--- src/rtl/mcu_multichannel.sv ---
// mcu_multichannel: AES control unit that round-robins NUM_CH Rx/Tx FIFO pairs,
// keeps a per-channel encrypt/decrypt mode and defers key reloads until the block in flight is done.
module mcu_multichannel #(
  parameter int NUM_CH = 2,
  parameter int CH_W = (NUM_CH > 1) ? $clog2(NUM_CH) : 1,
  parameter int CNT_W = 16
) (
  input  logic              clk,
  input  logic              n_reset,
  input  logic              key_in,
  input  logic              generation_done,
  input  logic [NUM_CH-1:0] enc_pulse,
  input  logic [NUM_CH-1:0] dec_pulse,
  input  logic [NUM_CH-1:0] emptyRx,
  input  logic [NUM_CH-1:0] fullRx,
  input  logic [NUM_CH-1:0] fullTx,
  input  logic              accepted,
  input  logic              data_done,
  output logic              mcu_key_in,
  output logic [NUM_CH-1:0] rcv_deq,
  output logic              read_fifo,
  output logic [NUM_CH-1:0] trans_enq,
  output logic              is_encrypt,
  output logic [CH_W-1:0]   ch_sel,
  output logic [3:0]        status_bits,
  output logic [CNT_W-1:0]  block_cnt,
  output logic [NUM_CH-1:0] rx_overflow
);
  typedef enum logic [2:0] {
    NOKEY = 3'd0, KEYWAIT = 3'd1, READY = 3'd2, DEQ = 3'd3,
    LOAD = 3'd4, BUSY = 3'd5, ENQ = 3'd6
  } state_t;
  state_t state, state_n;
  logic key_valid, key_pend, do_key, do_grant, do_enq, set_valid, found, in_block, pre_key;
  logic [CH_W-1:0] last, gnt, idx;
  logic [NUM_CH-1:0] mode;
  assign status_bits = {key_valid, state};
  assign in_block = state inside {DEQ, LOAD, BUSY, ENQ};
  assign pre_key = state inside {NOKEY, KEYWAIT};
  // Round-robin search starting just after the last channel served
  always_comb begin
    found = 1'b0;
    gnt = '0;
    idx = '0;
    for (int i = 1; i <= NUM_CH; i++) begin
      idx = CH_W'((int'(last) + i) % NUM_CH);
      if (!found && !emptyRx[idx] && !fullTx[idx]) begin
        found = 1'b1;
        gnt = idx;
      end
    end
  end
  always_comb begin
    state_n = state;
    do_key = 1'b0;
    do_grant = 1'b0;
    do_enq = 1'b0;
    set_valid = 1'b0;
    case (state)
      NOKEY: begin
        do_key = key_in;
        state_n = key_in ? KEYWAIT : NOKEY;
      end
      KEYWAIT: begin
        set_valid = generation_done;
        state_n = generation_done ? READY : KEYWAIT;
      end
      READY: begin
        do_key = key_in;
        do_grant = !key_in && found;
        state_n = key_in ? KEYWAIT : (found ? DEQ : READY);
      end
      DEQ: state_n = LOAD;
      LOAD: state_n = accepted ? BUSY : LOAD;
      BUSY: state_n = data_done ? ENQ : BUSY;
      ENQ: begin
        do_enq = !fullTx[ch_sel];
        do_key = do_enq && (key_pend || key_in);
        state_n = !do_enq ? ENQ : (do_key ? KEYWAIT : READY);
      end
      default: state_n = NOKEY;
    endcase
  end
  always_ff @(posedge clk or negedge n_reset)
    if (!n_reset) state <= NOKEY;
    else state <= state_n;
  always_ff @(posedge clk or negedge n_reset)
    if (!n_reset) begin
      key_valid <= 1'b0;
      key_pend <= 1'b0;
      last <= CH_W'(NUM_CH - 1);
      mode <= '1;
      mcu_key_in <= 1'b0;
      rcv_deq <= '0;
      read_fifo <= 1'b0;
      trans_enq <= '0;
      is_encrypt <= 1'b1;
      ch_sel <= '0;
      block_cnt <= '0;
      rx_overflow <= '0;
    end else begin
      key_valid <= do_key ? 1'b0 : (set_valid | key_valid);
      key_pend <= do_key ? 1'b0 : (key_pend | (key_in & in_block));
      last <= do_enq ? ch_sel : last;
      // Simultaneous enc and dec pulses leave the mode untouched
      mode <= (mode & ~(dec_pulse & ~enc_pulse)) | (enc_pulse & ~dec_pulse);
      mcu_key_in <= do_key;
      rcv_deq <= do_grant ? NUM_CH'(1) << gnt : '0;
      read_fifo <= do_grant;
      trans_enq <= do_enq ? NUM_CH'(1) << ch_sel : '0;
      is_encrypt <= do_grant ? mode[gnt] : is_encrypt;
      ch_sel <= do_grant ? gnt : ch_sel;
      block_cnt <= block_cnt + CNT_W'(do_enq);
      rx_overflow <= rx_overflow | ({NUM_CH{pre_key}} & fullRx);
    end
endmodule

--- config.mk ---
export PLATFORM = ihp-sg13g2
export DESIGN_NAME = mcu_multichannel
export DESIGN_NICKNAME = d
export VERILOG_FILES = /design/src/rtl/mcu_multichannel.sv
export SDC_FILE = /design/constraint.sdc
export NUM_CORES = 1
export LEC_CHECK = 0
export BUFFER_PORTS_ARGS = -buffer_cell sg13g2_buf_2
export CORE_UTILIZATION = 45
export CTS_CLUSTER_DIAMETER = 120
export DETAILED_ROUTE_END_ITERATION = 16
export GPL_TIMING_DRIVEN = 0
export PLACE_DENSITY = 0.78
export REMOVE_ABC_BUFFERS = 1
export SYNTH_ARGS = -nofsm -noshare
export SYNTH_HDL_FRONTEND = slang
export SYNTH_SLANG_ARGS = --single-unit
--- constraint.sdc ---
create_clock -name clk -period 3 [get_ports clk]
set_input_delay 0.9 -clock clk [delete_from_list [all_inputs] [get_ports clk]]
set_output_delay 0.9 -clock clk [all_outputs]
set_load 0.02 [all_outputs]
Yosys cells after proc, flatten, opt, wreduce, memory -nomap -nowiden. Index checks and enable logic that the tools add are counted.

Bits in registers: 34. Input port bits: 16. Output and inout bits: 30. Logic and storage cells: 90.

Add/subtract/negate cells: 3. Order comparisons: 4. Eq/ne operators: 6. Shifts and indexed selects: 2. Multiplexer cells: 33. Bitwise operators: 12. Reductions and logical operators: 17.

Operator list (count): 2-to-1 mux 1 bit (24); one-hot mux 3 bit (7 select lines) (1); adder 16 x 1 -> 16 bit (1); 2-to-1 mux 2 bit (6); equality test 3 bit (second input constant) (3); bitwise AND 2 bit (4); < comparator 1 x 2 -> 1 bit (second input constant) (4); logical NOT 1 bit (7); equality test 3 x 2 -> 1 bit (second input constant) (2); inverter 2 bit (3); logical AND 1 bit (5); bitwise OR 2 bit (2); nonzero test 4 bit (1); << shifter 1 x 1 -> 2 bit (first input constant) (2); equality test 3 x 1 -> 1 bit (second input constant) (1); logical NOT 3 bit (1); 2-to-1 mux 3 bit (1); adder 1 bit (second input constant) (2); bitwise OR 1 bit (2); one-hot mux 1 bit (2 select lines) (1); nonzero test 2 bit (1); OR reduction 2 bit (1); bitwise AND 1 bit (1); logical OR 1 bit (1).

Logic depth before layout (Yosys ltp). Gate-level depths: netlist (run 1).

Depth in word-level cells: 13. Depth in mapped cells: 6.

Worst setup path before layout (run 1). No wires, ideal clock.

Kind: input port to flip-flop. From: input port fullTx[1]. To: register block_cnt[15]. Setup time: 0.125 ns. Arrival time: 1.565 ns. Required time: 2.875 ns. Setup slack: 1.310 ns. Cell stages on the path: 5. Path buffers: 1. Cell sequence: mux2_1 > or3_1 > buf_4 > nor4_2 > xor2_1.

Longest elaborated chain between the ends: 5.

RTL lines: from (decl) (RTL line 16) `input logic [NUM_CH-1:0] fullTx,`; 2-to-1 mux 1 bit (implied by the code) (2 in a row) (RTL line 77) `do_enq = !fullTx[ch_sel];`; logical NOT 1 bit (RTL line 77); 2-to-1 mux 1 bit (RTL line 59) `case (state)`; adder 16 x 1 -> 16 bit (RTL line 113) `block_cnt <= block_cnt + CNT_W'(do_enq);`; to (signal assigned) (RTL line 113); to (decl) (RTL line 26) `output logic [CNT_W-1:0] block_cnt,`.

Every way passes these cells. The select of a mux whose other input is x is not followed. A chain may end at the register's enable or synchronous reset.

Worst setup path in the final report (run 1).
From: input port fullTx[0]. To: register block_cnt[14].

The elaborated chain is that of the path after synthesis.

==> impl_results.rst, run 1 <==
.. list-table::
   :header-rows: 1

   * - Metric
     - Value
   * - Result of the run
     - finished clean
   * - Clock Root Buffer
     - sg13g2_buf_4
   * - Tightest slew margin relative to the limit
     - 0.8890
   * - Critical Path, Cell by Cell
     - buf_2 > mux2_1 > or3_1 > buf_1 > nor4_2 > xor2_1
   * - Final hold violation count
     - 0
   * - Pins over their fanout limit
     - 0
   * - Number of well-tap cells placed
     - 0
   * - Diodes inserted
     - 0
   * - Antenna violations before repair
     - 0
   * - Area overhead of the layout relative to synthesis
     - 19.37%
   * - Post-route ant nets
     - 0
   * - Fraction of the yosys area taken by sequential cells
     - 0.5774
   * - Critical setup path kind
     - input pin to flip-flop
   * - Netlist area before placement
     - 2885 sq um
   * - Core area
     - 6024 sq um
   * - Syn_area_per_cell
     - 19.36 sq um
   * - Global-route total usage across every layer
     - 0.05540
   * - I/O pins
     - 46
   * - Wire length of the first global-routing pass
     - 7.639 mm
   * - Count of input and output buffers
     - 45
   * - Storage element area
     - 1666 sq um
   * - Clock insertion delay at the later pin of the skew report
     - 0.22 ns
   * - 1st-iter DRT viols
     - 45
   * - Deepest clock path buffer count
     - 2
   * - Yosys top cell by area
     - sg13g2_dfrbpq_1
   * - Max Clock Skew
     - 0.002232 ns
   * - Max cap viols
     - 0
   * - DIE AREA
     - 13,240 sq um
   * - # H-tree levels
     - 3
   * - Worst hold path cell count
     - 1
   * - Delay of the slowest critical-path stage
     - 0.21 ns
   * - Largest delay share family, worst path
     - simple AND/OR/NAND/NOR gates
   * - Clock-pin slew reported for the worst setup and hold paths after clock tree synthesis
     - 0.04 ns
   * - Final RePlAce weighted congestion
     - 0.5434
   * - Total setup buffers inserted after CTS
     - 0
   * - Library cells used by synthesis
     - 26
   * - DRC viols
     - 0
   * - Power density over the cells
     - 366.5 nW/um^2
   * - Seq cells post-synth
     - 34
   * - Remaining global-route overflow
     - 0
   * - Setup violators final
     - 0
   * - Layout filler cell count
     - 323
   * - Die height
     - 115.1 microns
   * - Routed WL per cell
     - 22.80 microns
   * - Cell count after placement
     - 198
   * - Vias
     - 1,152
   * - Share of the cycle needed by the critical path after routing
     - 0.5959
   * - Critical Path Start Type
     - input pin
   * - Chip width
     - 115.1 microns
   * - CP bufs+invs
     - 2
   * - Total placed instance area
     - 3280 sq um
   * - Synth area leaders
     - sg13g2_dfrbpq_1 (58%), sg13g2_xnor2_1 (4.5%), sg13g2_nor4_2 (3.8%), sg13g2_xor2_1 (3.5%), sg13g2_mux2_1 (3.1%)
   * - Yosys warns
     - 1
   * - Upper clock frequency limit
     - 559.4 MHz
   * - Number of gates on the worst path with buffers counted
     - 6
   * - Number of clock sinks
     - 34
   * - Proportion of netlist area held by the largest area contributor
     - 0.5774
   * - Hold buffer count at cts
     - 0
   * - Fraction of final layout cells with drive strength greater than 1
     - 0.2770
   * - Largest net degree at the start of global routing
     - 9
   * - Worst Reg2Reg Path Length in Cells
     - 5
   * - Area of all placed cells without fillers
     - 3444 sq um
   * - Via count of the first global-routing pass
     - 1,213
   * - Number of nets in the layout
     - 225
   * - Total detailed-routing wirelength
     - 4.856 mm
   * - Core Rows
     - 20
   * - Post-detailed-route via-to-cell ratio
     - 5.408
   * - Endpoint arrival time on the critical path
     - 1.88 ns
   * - Class of the tightest hold or removal check
     - flip-flop to flip-flop
   * - Starting Density
     - 0.4789
   * - Estimated wirelength of the detail-placed design
     - 3.771 mm
   * - Sum of negative setup slack
     - 0 ns
   * - Post-cts repair resize count
     - 0
   * - Critical-path cell with the highest stage delay
     - sg13g2_mux2_1
   * - Leakage dissipation
     - 179.4 nW
   * - Clock buffer count from CTS
     - 9
   * - Cells after Synth
     - 149
   * - Data required, critical path
     - 3.10 ns
   * - Multi-input gate area
     - 1054 sq um
   * - TritonCTS clock tree
     - built
   * - Transition time at the pin with the least slew margin
     - 0.2782 ns
   * - Critical Path Fanout Max
     - 8
   * - Number of detailed-route iterations in the first pass
     - 4
   * - FF-to-FF setup slack
     - 1.60 ns
   * - Endpoint class of the critical path
     - flip-flop
   * - Unrepaired setup endpoints after global routing
     - no
   * - VDD IR-drop max
     - 0.002463 V
   * - Final Non-Filler Cells
     - 213
   * - Final max-slew violation count
     - 0
   * - Min Clock Period, post-route
     - 1.788 ns
   * - Design Power
     - 1.262 mW
## registers in the layout, summed over array words and instances, names as in the netlist
| signal | flops |
|---|---|
| state | 3 |
| block_cnt | 16 |
| key_valid | 1 |
| mcu_key_in | 1 |
| mode | 2 |
| read_fifo | 1 |
| trans_enq | 2 |
| rcv_deq | 2 |
| rx_overflow | 2 |
| key_pend | 1 |
| is_encrypt | 1 |
| ch_sel | 1 |
| last | 1 |
## power breakdown
part	switching [mW]	internal [mW]	total (mW)
Combinational	0.149	0.119	0.268
Clock	0.106	0.116	0.222
Sequential	0.0462	0.726	0.772
Total	0.302	0.960	1.26
## path summary, 6_finish.rpt
kind,start,endpoint
min in group asynchronous,n_reset,rcv_deq[1]$_DFF_PN0_
setup reg to reg,state[1]$_DFF_PN0_,block_cnt[14]$_DFF_PN0_
hold reg to reg,block_cnt[15]$_DFF_PN0_,block_cnt[15]$_DFF_PN0_
setup / recovery,fullTx[0],block_cnt[14]$_DFF_PN0_
hold / removal,block_cnt[15]$_DFF_PN0_,block_cnt[15]$_DFF_PN0_
max in group asynchronous,n_reset,block_cnt[13]$_DFF_PN0_
## cell usage after synthesis
| cell type | count |
|---|---|
| sg13g2_dfrbpq_1 | 34 |
| sg13g2_and4_1 | 1 |
| sg13g2_nand2b_1 | 3 |
| sg13g2_nand3_1 | 3 |
| sg13g2_a221oi_1 | 1 |
| sg13g2_xnor2_1 | 9 |
| sg13g2_nor2b_1 | 6 |
| sg13g2_nand4_1 | 2 |
| sg13g2_buf_2 | 1 |
| sg13g2_a21oi_1 | 9 |
| sg13g2_or2_1 | 1 |
| sg13g2_nand2_1 | 6 |
| sg13g2_buf_1 | 1 |
| sg13g2_inv_1 | 16 |
| sg13g2_buf_4 | 1 |
| sg13g2_nor2_1 | 11 |
| sg13g2_and2_1 | 4 |
| sg13g2_buf_8 | 2 |
| sg13g2_nor3_1 | 9 |
| sg13g2_a21o_1 | 2 |
| sg13g2_mux2_1 | 5 |
| sg13g2_nor4_2 | 5 |
| sg13g2_or3_1 | 3 |
| sg13g2_nand3b_1 | 1 |
| sg13g2_xor2_1 | 7 |
| sg13g2_o21ai_1 | 6 |
## stage by stage
step	util	hold slack (ns)	setup WS (ns)
floorplan	-	0.2798	1.257
global placement	0.5337	0.2678	1.073
detailed placement	0.5446	0.2724	0.9829
CTS	0.5717	0.2846	1.214
global route	0.5717	0.2930	1.142
finish	0.5717	0.2795	1.212
## placed cells by master (no fill, tap or decap)
cell type         n
sg13g2_a21o_1     2
sg13g2_a21oi_1    9
sg13g2_a221oi_1   1
sg13g2_and2_1     4
sg13g2_and4_1     1
sg13g2_buf_1      9
sg13g2_buf_2     45
sg13g2_buf_4      9
sg13g2_dfrbpq_1  34
sg13g2_inv_1     22
sg13g2_mux2_1     5
sg13g2_nand2_1    6
sg13g2_nand2b_1   3
sg13g2_nand3_1    3
sg13g2_nand3b_1   1
sg13g2_nand4_1    2
sg13g2_nor2_1    11
sg13g2_nor2b_1    6
sg13g2_nor3_1     9
sg13g2_nor4_2     5
sg13g2_o21ai_1    6
sg13g2_or2_1      1
sg13g2_or3_1      3
sg13g2_xnor2_1    9
sg13g2_xor2_1     7
## kinds of logic after synthesis
family	Yosys count	synth area share
AOI/OAI and AO/OA	18	0.06101
muxes	5	0.03145
xor gates and xnor gates	16	0.08050
and+or+nand+nor	55	0.1925
DFF	34	0.5774
buffers and inverters	21	0.05723
## area by class of cell
cell class | instances | area share
clock buffers | 9 | 0.03793
flip-flops and latches | 34 | 0.4837
inverters | 16 | 0.02529
repair buffers | 54 | 0.1375
multi-input cells | 94 | 0.3061
clock inverters | 6 | 0.009484
## metal layers
layer	GRT usage	wire length (microns)	vias up
Metal2	0.1275	2522	499
Metal3	0.09730	2315	6
Metal5	0	0	-
Metal4	0	18	0
Metal1	-	-	647
No activity file was read; power rests on OpenSTA's default activity.
==> run 2, diff against run 1 <==
--- a/config.mk
+++ b/config.mk
@@ -5,12 +5,13 @@
 export SDC_FILE = /design/constraint.sdc
 export NUM_CORES = 1
 export LEC_CHECK = 0
+export ABC_AREA = 1
 export BUFFER_PORTS_ARGS = -buffer_cell sg13g2_buf_2
 export CORE_UTILIZATION = 45
 export CTS_CLUSTER_DIAMETER = 120
 export DETAILED_ROUTE_END_ITERATION = 16
 export GPL_TIMING_DRIVEN = 0
-export PLACE_DENSITY = 0.78
+export PLACE_DENSITY = 0.82
 export REMOVE_ABC_BUFFERS = 1
 export SYNTH_ARGS = -nofsm -noshare
 export SYNTH_HDL_FRONTEND = slang
==> constraint.sdc (replaced) <==
create_clock -name clk -period 1.5 [get_ports clk]
set_input_delay 0.45 -clock clk [delete_from_list [all_inputs] [get_ports clk]]
set_output_delay 0.45 -clock clk [all_outputs]
set_load 0.02 [all_outputs]
==> run 2 against run 1 <==
  * The run now ends with negative setup slack unresolved
  * Global-route usage increased by 0.91 points
  * First-iteration DRC count up 98%
  * Count of clock-buffer cells in the layout did not move
  * Worst setup slack worse by 1.4 ns
  * Core utilization up 9.5 points
  * Sequential power grew 92%
  * Via count is 9.2% higher
  * Synthesized cell count is 2.7% lower
  * Total power increased by 94%
  * Non-clock buffer count grew 36
  * Area after synthesis down 8.2%
  * Clock skew is 0.0042 ns higher
  * Critical endpoint unchanged
==> impl_results.rst, run 2 <==
.. list-table::
   :header-rows: 1

   * - Metric
     - Value
   * - 1st-iter DRT viols
     - 89 (was 45)
   * - Total placed instance area
     - 3084 sq um (was 3280 sq um)
   * - Count of input and output buffers
     - 45 (unchanged)
   * - TritonCTS clock tree
     - built (unchanged)
   * - Violations in the final reports
     - negative setup slack
   * - Final design utilization
     - 0.6667 (was 0.5717)
   * - Core area
     - 5481 sq um (was 6024 sq um)
   * - Share of the cycle needed by the critical path after routing
     - 1.100
   * - Flip-flop count of the largest register after layout
     - 16 (unchanged)
   * - Sum of negative setup slack
     - -0.4877 ns (was 0 ns)
   * - Upper clock frequency limit
     - 606.1 MHz
   * - Critical Path, Cell by Cell
     - buf_16 > inv_4 > nand2_2 > nand2_2 > nand4_1 > buf_2 > nor3_2 > nand4_1 > nor3_2 > nand4_1 > buf_2 > nor3_2 > xor2_1 (was buf_2 > mux2_1 > or3_1 > buf_1 > nor4_2 > xor2_1)
   * - Compound-Gate Fraction of Synth Area
     - 0.05962 (was 0.06101)
   * - Number of nets in the layout
     - 261 (was 225)
   * - Clock Root Buffer
     - sg13g2_buf_4 (unchanged)
   * - Clock-pin slew reported for the worst setup and hold paths after clock tree synthesis
     - 0.04 ns (about the same)
   * - Post-detailed-route via-to-cell ratio
     - 5.052 (was 5.408)
   * - Critical Path Fanout Max
     - 3 (was 8)
   * - Critical setup path kind
     - input pin to flip-flop (unchanged)
   * - Post-route ant nets
     - 0 (unchanged)
   * - Final hold violation count
     - 0 (unchanged)
   * - Total detailed-routing wirelength
     - 5.347 mm (was 4.856 mm)
   * - Largest reg by FF count
     - block_cnt (unchanged)
   * - Post-synth top flop
     - sg13g2_dfrbpq_1 (unchanged)
   * - Setup violators final
     - 4 (was 0)
   * - # H-tree levels
     - 3 (unchanged)
   * - Area of all placed cells without fillers
     - 3654 sq um (was 3444 sq um)
   * - Design Power
     - 2.454 mW (was 1.262 mW)
   * - Tightest slew margin relative to the limit
     - 0.9068 (was 0.8890)
   * - Syn_area_per_cell
     - 18.26 sq um (was 19.36 sq um)
   * - Mux contribution to synthesized area
     - 0 (was 0.03145)
   * - Die height
     - 111.7 microns (was 115.1 microns)
   * - Final RePlAce weighted congestion
     - 0.5066 (was 0.5434)
   * - Hold buffer count at cts
     - 0 (unchanged)
   * - Top cell types by occurrence after synthesis
     - sg13g2_dfrbpq_1 (34), sg13g2_inv_1 (23), sg13g2_nor2_1 (16) (was sg13g2_dfrbpq_1 (34), sg13g2_inv_1 (16), sg13g2_nor2_1 (11))
   * - Unrepaired setup endpoints after global routing
     - yes (was no)
   * - Largest registers
     - block_cnt: 16 flops, state: 3 flops (unchanged)
   * - Class of the tightest hold or removal check
     - flip-flop to flip-flop (unchanged)
   * - I/O pins
     - 46 (unchanged)
   * - Via count of the first global-routing pass
     - 1,370 (was 1,213)
   * - Critical Path Start Type
     - input pin (unchanged)
   * - Yosys warns
     - 1 (unchanged)
   * - Fraction of the yosys area taken by sequential cells
     - 0.6292 (was 0.5774)
   * - Seq cells post-synth
     - 34 (unchanged)
   * - Diodes inserted
     - 0 (unchanged)
   * - Routed WL per cell
     - 21.47 microns (was 22.80 microns)
   * - Leakage dissipation
     - 141.4 nW (was 179.4 nW)
   * - Internal power
     - 1.872 mW (was 0.9602 mW)
   * - Portion of total power attributed to the clock network
     - 0.187 (was 0.176)
   * - Area overhead of the layout relative to synthesis
     - 38.04% (was 19.37%)
   * - Area share of xor/xnor cells in the synthesized design
     - 0.05483 (was 0.08050)
   * - Clock buffer count from CTS
     - 9 (unchanged)
   * - Clock insertion delay at the later pin of the skew report
     - 0.22 ns (about the same)
   * - Commonest non-fill, non-tap cells in the layout
     - sg13g2_buf_2 (46), sg13g2_buf_1 (42), sg13g2_dfrbpq_1 (30) (was sg13g2_buf_2 (45), sg13g2_dfrbpq_1 (34), sg13g2_inv_1 (22))
   * - Estimated wirelength of the detail-placed design
     - 3.632 mm (was 3.771 mm)
   * - Final Non-Filler Cells
     - 249 (was 213)
   * - Remaining global-route overflow
     - 0 (unchanged)
   * - Library cells used by synthesis
     - 23 (was 26)
   * - Dominant combinational cell family by area after synthesis
     - simple AND/OR/NAND/NOR gates (unchanged)
   * - Logic gate share of total power
     - 0.212 (about the same)
   * - Number of clock sinks
     - 34 (unchanged)
   * - Final max-slew violation count
     - 0 (unchanged)
   * - Endpoint arrival time on the critical path
     - 1.74 ns (was 1.88 ns)
   * - Max cap viols
     - 0 (unchanged)
   * - Commonest non-fill, non-tap cell in the layout
     - sg13g2_buf_2 (unchanged)
   * - Sw frac
     - 0.2370 (was 0.2391)
   * - Deepest clock path buffer count
     - 2 (unchanged)
   * - Global-route total usage across every layer
     - 0.06453 (was 0.05540)
   * - Number of well-tap cells placed
     - 0 (unchanged)
   * - Max Clock Skew
     - 0.006426 ns (was 0.002232 ns)
   * - Result of the run
     - finished, violations left (was finished clean)
   * - Delay of the slowest critical-path stage
     - 0.17 ns (was 0.21 ns)
   * - Cell count after placement
     - 194 (was 198)
   * - Proportion of netlist area held by the largest area contributor
     - 0.6292 (was 0.5774)
   * - Fraction of final layout cells with drive strength greater than 1
     - 0.2972 (was 0.2770)
   * - Vias
     - 1,258 (was 1,152)
   * - DIE AREA
     - 12,480 sq um (was 13,240 sq um)
   * - Largest net degree at the start of global routing
     - 9 (unchanged)
   * - Cells after Synth
     - 145 (was 149)
   * - Core Rows
     - 19 (was 20)
   * - Chip width
     - 111.7 microns (was 115.1 microns)
   * - Number of detailed-route iterations in the first pass
     - 4 (unchanged)
   * - Switching power
     - 0.5818 mW (was 0.3018 mW)
   * - DRC viols
     - 0 (unchanged)
   * - Data required, critical path
     - 1.59 ns (was 3.10 ns)
   * - Wire length of the first global-routing pass
     - 8.762 mm (was 7.639 mm)
   * - Yosys top cell by area
     - sg13g2_dfrbpq_1 (unchanged)
   * - Transition time at the pin with the least slew margin
     - 0.2336 ns (was 0.2782 ns)
   * - Critical-path cell with the highest stage delay
     - sg13g2_nand4_1 (was sg13g2_mux2_1)
   * - Power density over the cells
     - 671.7 nW/um^2 (was 366.5 nW/um^2)
   * - Most frequent cell after synthesis
     - sg13g2_dfrbpq_1 (unchanged)
   * - Antenna violations before repair
     - 0 (unchanged)
   * - Pins over their fanout limit
     - 0 (unchanged)
   * - Netlist area before placement
     - 2647 sq um (was 2885 sq um)
   * - Starting Density
     - 0.4830 (was 0.4789)
   * - VDD IR-drop max
     - 0.005223 V (was 0.002463 V)
   * - Setup slack of the critical path after layout
     - -0.1498 ns (was 1.212 ns)
   * - Sequential share of power
     - 0.602 (was 0.612)
   * - Synth area leaders
     - sg13g2_dfrbpq_1 (63%), sg13g2_inv_1 (4.7%), sg13g2_nor2_1 (4.4%), sg13g2_nand2_1 (3.6%), sg13g2_a21oi_1 (3.4%) (was sg13g2_dfrbpq_1 (58%), sg13g2_xnor2_1 (4.5%), sg13g2_nor4_2 (3.8%), sg13g2_xor2_1 (3.5%), sg13g2_mux2_1 (3.1%))
   * - Min Clock Period, post-route
     - 1.650 ns
   * - Endpoint class of the critical path
     - flip-flop (unchanged)
   * - Fraction of the mapped netlist area in simple logic gates
     - 0.1995 (was 0.1925)
==> run 2: cell count changes after synthesis, moves of 4 or more <==
cell            previous run  this run
sg13g2_nor4_2              5         0
sg13g2_mux2_1              5         0
sg13g2_xnor2_1             9         5
sg13g2_inv_1              16        23
sg13g2_o21ai_1             6         2
sg13g2_nand2_1             6        13
sg13g2_nor2_1             11        16
sg13g2_nor3_1              9         4
==> run 2: cell type report <==
cell class              count  area, sq um
clock buffers               9        130.6
clock inverters             6        32.66
fillers                   257         1827
inverters                  25        159.7
multi-input cells          85        845.5
flip-flops and latches     34         1673
repair buffers             90        812.9
==> run 2: worst paths after layout <==
| check | from | to | slack (ns) | depth (start not counted) |
|---|---|---|---|---|
| worst max-delay path | fullTx[0] | block_cnt[14]$_DFF_PN0_ | -0.15 | 13 |
| worst min-delay path | rx_overflow[0]$_DFF_PN0_ | rx_overflow[0]$_DFF_PN0_ | 0.28 | 1 |
| worst max register to register | state[0]$_DFF_PN0_ | block_cnt[14]$_DFF_PN0_ | -0.12 | 11 |
| worst min register to register | rx_overflow[0]$_DFF_PN0_ | rx_overflow[0]$_DFF_PN0_ | 0.28 | 1 |
| max in group asynchronous | n_reset | trans_enq[1]$_DFF_PN0_ | 0.38 | 4 |
| min in group asynchronous | n_reset | mcu_key_in$_DFF_PN0_ | 0.58 | 2 |
==> run 2: routing by layer <==
layer	wire [microns]	vias to the layer above	global-route usage
Metal1	-	691	-
Metal5	0	-	0
Metal3	2358	11	0.09721
Metal4	55	0	0.003854
Metal2	2933	556	0.1661
==> run 2: stage by stage <==
| step | hold WS [ns] | setup WS (ns) |
|---|---|---|
| floorplan | 0.2809 | -0.4270 |
| global placement | 0.2750 | -0.7461 |
| detailed placement | 0.2744 | -0.8315 |
| CTS | 0.2866 | -0.1670 |
| global route | 0.2997 | -0.2255 |
| finish | 0.2840 | -0.1498 |
==> run 2: logic make-up (layout without fill, tap and decap cells) <==
kind of cell           count (synthesis)  after routing
AO/OA/AOI/OAI                         16             16
XOR/XNOR                              10             10
buffers and inverters                 26            130
flip-flops                            34             34
AND/OR/NAND/NOR                       59             59
==> run 2: timing repair <==
action	4_1_cts	5_1_grt
pin swaps	12	9
endpoints found under the setup margin	8	14
gates resized for setup	15	4
hold endpoints to repair	0	0
setup buffers	46	9
==> run 2: worst max-delay path: cells and delay by family <==
family	cells	cell delay, ns
XOR/XNOR	1	0.13
buffers and inverters	4	0.34
AND/OR/NAND/NOR	8	0.83
==> run 2: power by group through the flow <==
stage / registers, mW / clock network (mW) / logic (mW)
2_1_floorplan: 1.54 / 0 / 0.192
6_report: 1.48 / 0.458 / 0.520
3_3_place_gp: 1.49 / 0 / 0.393
5_1_grt: 1.49 / 0.513 / 0.578
3_5_place_dp: 1.50 / 0 / 0.405
4_1_cts: 1.49 / 0.461 / 0.479
==> run 3, diff against run 2 <==
--- a/config.mk
+++ b/config.mk
@@ -7,11 +7,14 @@
 export LEC_CHECK = 0
 export ABC_AREA = 1
 export BUFFER_PORTS_ARGS = -buffer_cell sg13g2_buf_2
-export CORE_UTILIZATION = 45
+export CELL_PAD_IN_SITES_DETAIL_PLACEMENT = 0
+export CELL_PAD_IN_SITES_GLOBAL_PLACEMENT = 1
+export CORE_MARGIN = 20
+export CORE_UTILIZATION = 37
 export CTS_CLUSTER_DIAMETER = 120
 export DETAILED_ROUTE_END_ITERATION = 16
 export GPL_TIMING_DRIVEN = 0
-export PLACE_DENSITY = 0.82
+export PLACE_DENSITY = 0.84
 export REMOVE_ABC_BUFFERS = 1
 export SYNTH_ARGS = -nofsm -noshare
 export SYNTH_HDL_FRONTEND = slang
==> run 3 against run 2 <==
  * The run still ends with negative setup slack unresolved
  * Clock skew down 0.0044 ns
  * Wire length up 4.7%
  * Final area up 1.3%
  * Sequential power about the same
  * Core utilization down 11 points
  * Critical path depth up 1
  * Worst setup slack better by 0.044 ns
  * Non-clock buffer count up 4
  * Combinational power up 12%
  * Critical endpoint is now block_cnt[15]$_DFF_PN0_
==> impl_results.rst, run 3 (synthesis results as in run 2) <==
.. list-table::
   :header-rows: 1

   * - Metric
     - Value
   * - Worst Setup Slack post-DPL
     - -0.8583 ns (was -0.8315 ns)
   * - Class of the tightest hold or removal check
     - flip-flop to flip-flop (unchanged)
   * - I/O pins
     - 46 (unchanged)
   * - Setup slack of the critical path after layout
     - -0.1060 ns (was -0.1498 ns)
   * - Flip-flop count of the largest register after layout
     - 16 (unchanged)
   * - Largest registers
     - block_cnt: 16 flops, state: 3 flops (unchanged)
   * - Post-route ant nets
     - 0 (unchanged)
   * - Total detailed-routing wirelength
     - 5.596 mm (was 5.347 mm)
   * - Upper clock frequency limit
     - 622.7 MHz (was 606.1 MHz)
   * - Number of nets in the layout
     - 265 (was 261)
   * - Number of well-tap cells placed
     - 0 (unchanged)
   * - TritonCTS clock tree
     - built (unchanged)
   * - Chip width
     - 124.6 microns (was 111.7 microns)
   * - Max cap viols
     - 0 (unchanged)
   * - Violations in the final reports
     - negative setup slack (unchanged)
   * - Setup violators final
     - 5 (was 4)
   * - Layout filler cell count
     - 364 (was 257)
   * - Transition time at the pin with the least slew margin
     - 0.2350 ns (was 0.2336 ns)
   * - Count of input and output buffers
     - 45 (unchanged)
   * - Power density over the cells
     - 675.4 nW/um^2 (was 671.7 nW/um^2)
   * - DRC viols
     - 0 (unchanged)
   * - Storage element area
     - 1673 sq um (unchanged)
   * - Number of clock sinks
     - 34 (unchanged)
   * - Multi-input gate area
     - 849.1 sq um (was 845.5 sq um)
   * - DIE AREA
     - 15,520 sq um (was 12,480 sq um)
   * - Deepest clock path buffer count
     - 2 (unchanged)
   * - Remaining global-route overflow
     - 0 (unchanged)
   * - Unrepaired setup endpoints after global routing
     - yes (unchanged)
   * - Commonest non-fill, non-tap cells in the layout
     - sg13g2_buf_2 (51), sg13g2_buf_1 (41), sg13g2_dfrbpq_1 (30) (was sg13g2_buf_2 (46), sg13g2_buf_1 (42), sg13g2_dfrbpq_1 (30))
   * - Vias
     - 1,282 (was 1,258)
   * - Min Clock Period, post-route
     - 1.606 ns (was 1.650 ns)
   * - Commonest non-fill, non-tap cell in the layout
     - sg13g2_buf_2 (unchanged)
   * - Core area
     - 6668 sq um (was 5481 sq um)
   * - Max Clock Skew
     - 0.002025 ns (was 0.006426 ns)
   * - Fraction of final layout cells with drive strength greater than 1
     - 0.3162 (was 0.2972)
   * - Delay of the slowest critical-path stage
     - 0.17 ns (about the same)
   * - Detail Route Metal4 WL
     - 256 microns (was 55 microns)
   * - Share of the cycle needed by the critical path after routing
     - 1.071 (was 1.100)
   * - Final max-slew violation count
     - 0 (unchanged)
   * - Antenna violations before repair
     - 0 (unchanged)
   * - Area overhead of the layout relative to synthesis
     - 39.89% (was 38.04%)
   * - Metal2 layer wirelength in the final routing
     - 2.894 mm (was 2.933 mm)
   * - Estimated wirelength of the detail-placed design
     - 3.751 mm (was 3.632 mm)
   * - Final-layout worst hold slack
     - 0.2826 ns (was 0.2840 ns)
   * - Final hold violation count
     - 0 (unchanged)
   * - Critical setup path kind
     - input pin to flip-flop (unchanged)
   * - Routed WL per cell
     - 22.12 microns (was 21.47 microns)
   * - Largest net degree at the start of global routing
     - 9 (unchanged)
   * - # H-tree levels
     - 3 (unchanged)
   * - Data required, critical path
     - 1.60 ns (was 1.59 ns)
   * - Largest reg by FF count
     - block_cnt (unchanged)
   * - Via count of the first global-routing pass
     - 1,359 (was 1,370)
   * - Wire length of the first global-routing pass
     - 8.776 mm (was 8.762 mm)
   * - Metal3 routed wirelength
     - 2.439 mm (was 2.358 mm)
   * - Final RePlAce weighted congestion
     - 0.5362 (was 0.5066)
   * - Die height
     - 124.6 microns (was 111.7 microns)
   * - Final design utilization
     - 0.5554 (was 0.6667)
   * - Design Power
     - 2.501 mW (was 2.454 mW)
   * - Starting Density
     - 0.3970 (was 0.4830)
   * - Critical-path cell with the highest stage delay
     - sg13g2_nand4_1 (unchanged)
   * - Clock buffer count from CTS
     - 9 (unchanged)
   * - Global-route total usage across every layer
     - 0.05249 (was 0.06453)
   * - Clock Root Buffer
     - sg13g2_buf_4 (unchanged)
   * - Result of the run
     - finished, violations left (unchanged)
   * - VDD IR-drop max
     - 0.005897 V (was 0.005223 V)
   * - Endpoint class of the critical path
     - flip-flop (unchanged)
   * - Hold buffer count at cts
     - 0 (unchanged)
   * - Critical Path Start Type
     - input pin (unchanged)
   * - FF-to-FF setup slack
     - -0.07 ns (was -0.12 ns)
   * - Leakage dissipation
     - 209.7 nW (was 141.4 nW)
   * - Final Non-Filler Cells
     - 253 (was 249)
   * - Critical Path Fanout Max
     - 3 (unchanged)
   * - Number of detailed-route iterations in the first pass
     - 4 (unchanged)
   * - Post-detailed-route via-to-cell ratio
     - 5.067 (was 5.052)
   * - Core Rows
     - 21 (was 19)
   * - Cell count after placement
     - 194 (unchanged)
   * - Critical Path, Cell by Cell
     - buf_16 > inv_8 > nand2_2 > nand2_2 > nand4_1 > buf_2 > nor3_2 > nand4_1 > nor3_2 > nand4_1 > buf_2 > nor3_2 > nand3_1 > nand2_1 (was buf_16 > inv_4 > nand2_2 > nand2_2 > nand4_1 > buf_2 > nor3_2 > nand4_1 > nor3_2 > nand4_1 > buf_2 > nor3_2 > xor2_1)
   * - Diodes inserted
     - 0 (unchanged)
   * - Pins over their fanout limit
     - 0 (unchanged)
   * - Clock insertion delay at the later pin of the skew report
     - 0.22 ns (about the same)
   * - Tightest slew margin relative to the limit
     - 0.9063 (was 0.9068)
   * - Clock-pin slew reported for the worst setup and hold paths after clock tree synthesis
     - 0.04 ns (about the same)
   * - Endpoint arrival time on the critical path
     - 1.71 ns (was 1.74 ns)
   * - 1st-iter DRT viols
     - 47 (was 89)
## run 3: changes by cell type in the layout (fill, tap and decap cells not counted), sizes merged
cell / previous run / this run
buf: 99 / 103
## run 3: through the flow
| step | TNS, ns | instance area [sq um] |
|---|---|---|
| after floorplan | -1.892 | 2640 |
| after global placement | -5.149 | 3048 |
| after detailed placement | -5.382 | 3084 |
| after CTS | -0.5036 | 3758 |
| after global routing | -0.8885 | 3703 |
| final | -0.3110 | 3703 |
## run 3: final timing paths
| check | to | cells past startpoint | start |
|---|---|---|---|
| max in group asynchronous | last$_DFFE_PN1P_ | 4 | n_reset |
| worst min-delay path | rx_overflow[1]$_DFF_PN0_ | 1 | rx_overflow[1]$_DFF_PN0_ |
| worst max register to register | block_cnt[15]$_DFF_PN0_ | 12 | state[0]$_DFF_PN0_ |
| min in group asynchronous | block_cnt[7]$_DFF_PN0_ | 2 | n_reset |
| worst min register to register | rx_overflow[1]$_DFF_PN0_ | 1 | rx_overflow[1]$_DFF_PN0_ |
| worst max-delay path | block_cnt[15]$_DFF_PN0_ | 14 | fullTx[1] |
## run 3: critical path, delay by kind of cell
kind          cells  cell delay (ns)
simple gates     10             0.95
buf+inv           4             0.32
## run 3: routing by layer
metal / vias up / share of wire / GRT usage
Metal4: 2 / 0.046 / 0.002709
Metal3: 33 / 0.44 / 0.08514
Metal2: 543 / 0.52 / 0.1276
Metal1: 704 / - / -
Metal5: - / 0.00089 / 0
## run 3: area by class of cell
class	count	share of cell area
Multi-Input combinational cell	85	0.2293
Sequential cell	34	0.4517
Timing Repair Buffer	94	0.2298
Clock inverter	6	0.008819
Clock buffer	9	0.03528
Inverter	25	0.04508
## run 3: repair_timing
item,CTS,global route
pin swaps,12,11
gates cloned,0,0
setup buffers,55,4
endpoints found under the hold margin,0,0
resized for setup,16,9
endpoints found under the setup margin,8,13
## run 3: power breakdown
| group | internal, mW | switching [mW] | total (mW) |
|---|---|---|---|
| clock network | 0.231 | 0.216 | 0.447 |
| registers | 1.41 | 0.0555 | 1.47 |
| logic | 0.258 | 0.325 | 0.583 |
| total | 1.90 | 0.597 | 2.50 |
